$ cat src/rtl/word_sprite_reader_if.sv
// Pixel-side bus of word_sprite_reader: VGA coordinate in, ROM row out/in,
// and the lit-pixel result towards the colour mux.
// master: the VGA/ROM side that drives coordinates and returns ROM rows.
// slave:  word_sprite_reader itself.
interface word_sprite_reader_if;
  logic [9:0]  pixel_x;
  logic [9:0]  pixel_y;
  logic        video_on;
  logic        frame_tick;
  logic        enable;
  logic [4:0]  rom_addr;
  logic [63:0] rom_data;
  logic        pix_on;
  logic [11:0] rgb;

  modport master (
    output pixel_x, pixel_y, video_on, frame_tick, enable, rom_data,
    input  rom_addr, pix_on, rgb
  );

  modport slave (
    input  pixel_x, pixel_y, video_on, frame_tick, enable, rom_data,
    output rom_addr, pix_on, rgb
  );
endinterface

$ cat src/rtl/word_sprite_reader.sv
// word_sprite_reader: two-stage pipelined reader for the 32x64 word bitmap ROM.
// Stage 1 decides whether the pixel lies inside the word box and registers the
// ROM row address, the column index and a valid flag. Stage 2 picks the column
// bit out of the (combinational) ROM row and registers pix_on / rgb.
// Optional blinking is compiled in with the macro WORD_BLINK_EN.
module word_sprite_reader #(
  parameter int          X0           = 288,
  parameter int          Y0           = 224,
  parameter int          SCALE_LOG2   = 0,
  parameter logic [11:0] COLOR        = 12'hFFF,
  parameter int          BLINK_FRAMES = 30
) (
  input logic                 clk,
  input logic                 reset,
  word_sprite_reader_if.slave bus
);

  // Box bounds are held one bit wider than the coordinates so that the
  // exclusive right/bottom edge never wraps for boxes touching column 1023.
  localparam logic [10:0] X_LO   = 11'(X0);
  localparam logic [10:0] X_HI   = 11'(X0 + (64 << SCALE_LOG2));
  localparam logic [10:0] Y_LO   = 11'(Y0);
  localparam logic [10:0] Y_HI   = 11'(Y0 + (32 << SCALE_LOG2));
  localparam logic [9:0]  X_BASE = 10'(X0);
  localparam logic [9:0]  Y_BASE = 10'(Y0);

  logic       in_box;
  logic [9:0] dx;
  logic [9:0] dy;
  logic [5:0] col_d;
  logic [4:0] row_d;
  logic [5:0] col_q;
  logic       vld_q;
  logic       show;
  logic       lit;

  // Box test and box-relative row/column; offsets are only used inside the box.
  always_comb begin
    in_box = ({1'b0, bus.pixel_x} >= X_LO) && ({1'b0, bus.pixel_x} < X_HI) &&
             ({1'b0, bus.pixel_y} >= Y_LO) && ({1'b0, bus.pixel_y} < Y_HI);
    dx     = bus.pixel_x - X_BASE;
    dy     = bus.pixel_y - Y_BASE;
    col_d  = 6'(dx >> SCALE_LOG2);
    row_d  = 5'(dy >> SCALE_LOG2);
  end

  // Stage 1: register ROM row address, column and the gated valid flag.
  always_ff @(posedge clk) begin
    if (reset) begin
      bus.rom_addr <= '0;
      col_q        <= '0;
      vld_q        <= 1'b0;
    end else begin
      bus.rom_addr <= in_box ? row_d : 5'd0;
      col_q        <= in_box ? col_d : 6'd0;
      vld_q        <= in_box & bus.video_on & bus.enable;
    end
  end

  // Column 0 is the leftmost pixel and lives in the MSB of the ROM row.
  always_comb begin
    lit = vld_q & bus.rom_data[6'd63 - col_q] & show;
  end

  // Stage 2: register the lit flag and its colour for the pixel mux.
  always_ff @(posedge clk) begin
    if (reset) begin
      bus.pix_on <= 1'b0;
      bus.rgb    <= '0;
    end else begin
      bus.pix_on <= lit;
      bus.rgb    <= lit ? COLOR : 12'h000;
    end
  end

`ifdef WORD_BLINK_EN
  localparam int CNT_W = (BLINK_FRAMES > 1) ? $clog2(BLINK_FRAMES) : 1;

  logic [CNT_W-1:0] cnt;

  // Frame counter: toggles show every BLINK_FRAMES frame ticks.
  always_ff @(posedge clk) begin
    if (reset) begin
      cnt  <= '0;
      show <= 1'b1;
    end else if (bus.frame_tick) begin
      if (cnt == CNT_W'(BLINK_FRAMES - 1)) begin
        cnt  <= '0;
        show <= ~show;
      end else begin
        cnt <= cnt + CNT_W'(1);
      end
    end
  end
`else
  logic unused_frame_tick;

  assign show              = 1'b1;
  assign unused_frame_tick = bus.frame_tick;
`endif

endmodule

$ cat src/flat_wrapper.sv
// flat-port wrapper written by rule: the top's interface ports become plain ports
module word_sprite_reader_flat 
#(
  parameter int          X0           = 288,
  parameter int          Y0           = 224,
  parameter int          SCALE_LOG2   = 0,
  parameter logic [11:0] COLOR        = 12'hFFF,
  parameter int          BLINK_FRAMES = 30
)
  (clk, reset, bus_pixel_x, bus_pixel_y, bus_video_on, bus_frame_tick, bus_enable, bus_rom_data, bus_rom_addr, bus_pix_on, bus_rgb);
  word_sprite_reader_if bus_i ();
  input logic clk;
  input logic reset;
  input wire logic [$bits(bus_i.pixel_x)-1:0] bus_pixel_x;
  input wire logic [$bits(bus_i.pixel_y)-1:0] bus_pixel_y;
  input wire logic [$bits(bus_i.video_on)-1:0] bus_video_on;
  input wire logic [$bits(bus_i.frame_tick)-1:0] bus_frame_tick;
  input wire logic [$bits(bus_i.enable)-1:0] bus_enable;
  input wire logic [$bits(bus_i.rom_data)-1:0] bus_rom_data;
  output wire logic [$bits(bus_i.rom_addr)-1:0] bus_rom_addr;
  output wire logic [$bits(bus_i.pix_on)-1:0] bus_pix_on;
  output wire logic [$bits(bus_i.rgb)-1:0] bus_rgb;
  assign bus_i.pixel_x = bus_pixel_x;
  assign bus_i.pixel_y = bus_pixel_y;
  assign bus_i.video_on = bus_video_on;
  assign bus_i.frame_tick = bus_frame_tick;
  assign bus_i.enable = bus_enable;
  assign bus_i.rom_data = bus_rom_data;
  assign bus_rom_addr = bus_i.rom_addr;
  assign bus_pix_on = bus_i.pix_on;
  assign bus_rgb = bus_i.rgb;
  word_sprite_reader #(.X0(X0), .Y0(Y0), .SCALE_LOG2(SCALE_LOG2), .COLOR(COLOR), .BLINK_FRAMES(BLINK_FRAMES)) u_core (.clk(clk), .reset(reset), .bus(bus_i));
endmodule
$ cat config.mk
export PLATFORM = ihp-sg13g2
export DESIGN_NAME = word_sprite_reader_flat
export DESIGN_NICKNAME = d
export VERILOG_FILES = /design/src/rtl/word_sprite_reader_if.sv /design/src/rtl/word_sprite_reader.sv /design/src/flat_wrapper.sv
export SDC_FILE = /design/constraint.sdc
export NUM_CORES = 1
export LEC_CHECK = 0
export BUFFER_PORTS_ARGS = -buffer_cell sg13g2_buf_4
export CAP_MARGIN = 20
export CORE_MARGIN = 20
export CORE_UTILIZATION = 45
export DETAILED_ROUTE_END_ITERATION = 8
export PLACE_DENSITY = 0.93
export SYNTH_ARGS = -nofsm -noshare
export SYNTH_HDL_FRONTEND = slang
export SYNTH_SLANG_ARGS = --single-unit
$ cat constraint.sdc
create_clock -name clk -period 2 [get_ports clk]
set_input_delay 0.2 -clock clk [delete_from_list [all_inputs] [get_ports clk]]
set_output_delay 0.2 -clock clk [all_outputs]
set_load 0.1 [all_outputs]
==> results.toml <==
[sta]
drv_fanout = 0
max_freq_ghz = 0.7047
period_needed_ps = 1419
setup_tns_ps = 0
setup_viol = 0
rsz0062_at_grt = "false"
skew_ps = 1.870
drv_slew = 0
maxSlewHeadroom_pct = 75.97
finalHoldViolCount = 0
min_period_over_period_pct = 70.95
worstMarginPinSlew_ps = 602.6

[min_path]
min_path_type = "primary input to register"
whs_path_depth = 2

[setup_path]
crit_required_ps = 2060
critPathMaxFanout = 6
cp_slowest_cell = "dfrbpq_1"
crit_path_frequent_cell = "buf_1"
cp.arrival_ps = 1480
crit_family = "buffers and inverters"
crit_path_end_kind = "register"
path_depth = 6
cp_slowest_stage_delay_ps = 350
crit_buf_inv = 2
start_kind = "register"
path_class = "register to register"
crit_path_cell_trace = "buf_1 -> buf_1 -> mux4_1 -> nor3_1 -> a221oi_1 -> and4_1"
r2r_cells = 6

[logic_synthesis]
synth_area_leaders = "dfrbpq_1 (31%), mux4_1 (30%), buf_16 (8.8%)"
synthCells = 97
avgSynthCellArea_um2 = 21.17
syn_area_um2 = 2054
synth_seq_area_share_pct = 31.01
synth_top_area_share_pct = 31.01
yosysTopAreaCell = "dfrbpq_1"
synth.distinct_cells = 27
ys_seq_elements = 13
ys.warnings.count = 1

[cts]
cts_hold_buffers = 0
cts_root_buffer = "buf_2"
cts-resized-gates = 0
clk_pin_slew_ps = 80
cts_made_buffers = 3
clk_latency_ps = 180
htreeDepth = 1
postCtsSetupBuffers = 0
clock_path_buffers = 2
cts_sinks = 13
cts_tree = "built"

[pwr]
powerDensity_nw_per_um2 = 162.5
power.total_w = 0.0005565
leakagePower_nw = 95.93
ir_drop_v = 0.002998

[placement]
hpwl_mm = 6.418
place.gp.congestion = 0.6390
io_buffers = 105

[detailed_routing]
wl_per_cell_um = 34.02
first_pass_iters = 4
viasPerCell = 5.481
drt_iter0_markers = 73
ant_nets = 0
drcViolationCount = 0
drt-total-wl_mm = 7.008
vias = 1129

[finish]
n_fill_cell = 151
n_antenna_cell = 0
final_common_cell = "buf_4"
final_cell_mix = "buf_4 (105), mux4_1 (16), dfrbpq_1 (13), tiehi (13), and2_1 (10)"
multi_input_area_um2 = 1069
seq_area_um2 = 636.9
area_delta_synth_final_pct = 66.78
final_util_pct = 79.33
final_nets = 296
final_layout_size_suffix_gt1_share_pct = 52.91

[floorplanning]
ioPinCount = 107
chipWidth_um = 107.6
taps = 0
die_area_um2 = 11570
placementRows = 17
initial_core_util_pct = 47.56
core_region_area_um2 = 4318
die_y_um = 107.6

[grt]
track_usage_pct = 8.501
grt_pass1_vias = 1156
overflow = 0
antenna_found_initial = 0
grt_pass1_wl_mm = 9.914
grt_max_degree = 9

[run_status]
status = "complete, no violations"

[job]
max_cap_viol_count = 0
-- power breakdown --
| group | switching, W | internal [W] |
|---|---|---|
| Clock | 0.0000557 | 0.0000318 |
| Sequential | 0.000000114 | 0.000347 |
| Combinational | 0.0000261 | 0.0000957 |
| Total | 0.0000819 | 0.000475 |
-- area by class of cell --
type                            count  area share (%)
Clock inverter                      1          0.1589
Sequential cell                    13           18.59
Tie cell                           13           2.754
Inverter                            2          0.3178
Multi-Input combinational cell     61           31.20
Timing Repair Buffer              113           46.19
Clock buffer                        3          0.7945
-- path summary, 6_finish.rpt --
| kind | start | end | slack [ps] |
|---|---|---|---|
| worst max-delay path | u_core.col_q[0] | u_core.bus.rgb[10] | 580 |
| worst min-delay path | bus_pixel_x[5] | u_core.col_q[5] | 150 |
| worst max register to register | u_core.col_q[0] | u_core.bus.rgb[10] | 580 |
| worst min register to register | u_core.vld_q | u_core.bus.rgb[10] | 360 |
-- sequential cells by signal, indices dropped and copies added, names as in the netlist --
register	flops
u_core.bus.rom_addr	5
u_core.bus.rgb	1
u_core.col_q	6
u_core.vld_q	1
-- kinds of logic (layout without fill, tap and decap cells) --
group | count (synthesis) | count (layout) | synth area share (%)
buffers and inverters | 22 | 119 | 16.61
muxes | 19 | 19 | 32.33
and+or+nand+nor | 33 | 33 | 15.19
AOI/OAI and AO/OA | 8 | 8 | 3.799
xor gates and xnor gates | 1 | 1 | 0.7067
other | 1 | 13 | 0.3534
DFF | 13 | 13 | 31.01
-- synthesized netlist by cell type --
cell type / number
a221oi_1: 1
buf_4: 2
nor2b_2: 1
nand4_1: 1
dfrbpq_1: 13
xor2_1: 1
nor4_1: 4
inv_1: 2
a21oi_1: 5
mux2_1: 3
nor2_1: 2
tiehi: 1
nor2b_1: 3
mux4_1: 16
and4_1: 1
buf_16: 4
buf_8: 1
o21ai_1: 2
buf_2: 1
and2_1: 10
nor3_1: 3
buf_1: 12
and3_1: 1
nand2b_1: 2
nand2_1: 3
or2_1: 1
nand3_1: 1
-- layer usage --
layer / part of all wire [%] / routed length (µm) / up-vias / track usage (%)
Metal1: - / - / 581 / -
Metal2: 60 / 4228 / 522 / 24.88
Metal3: 38 / 2658 / 26 / 10.96
Metal4: 1.7 / 121 / 0 / 0
Metal5: 0 / 0 / - / 0
-- through the flow --
| step | worst slack (ps) | hold WS [ps] | cell area, µm² | instances |
|---|---|---|---|---|
| global placement | 649.0 | 332.8 | 3393 | 202 |
| finish | 581.0 | 148.5 | 3426 | 206 |
| CTS | 584.7 | 147.1 | 3426 | 206 |
| global route | 474.4 | 137.5 | 3426 | 206 |
| floorplan | 855.3 | 252.8 | 2141 | 109 |
| detailed placement | 536.8 | 338.2 | 3393 | 202 |
No activity file was read; power rests on OpenSTA's default activity.
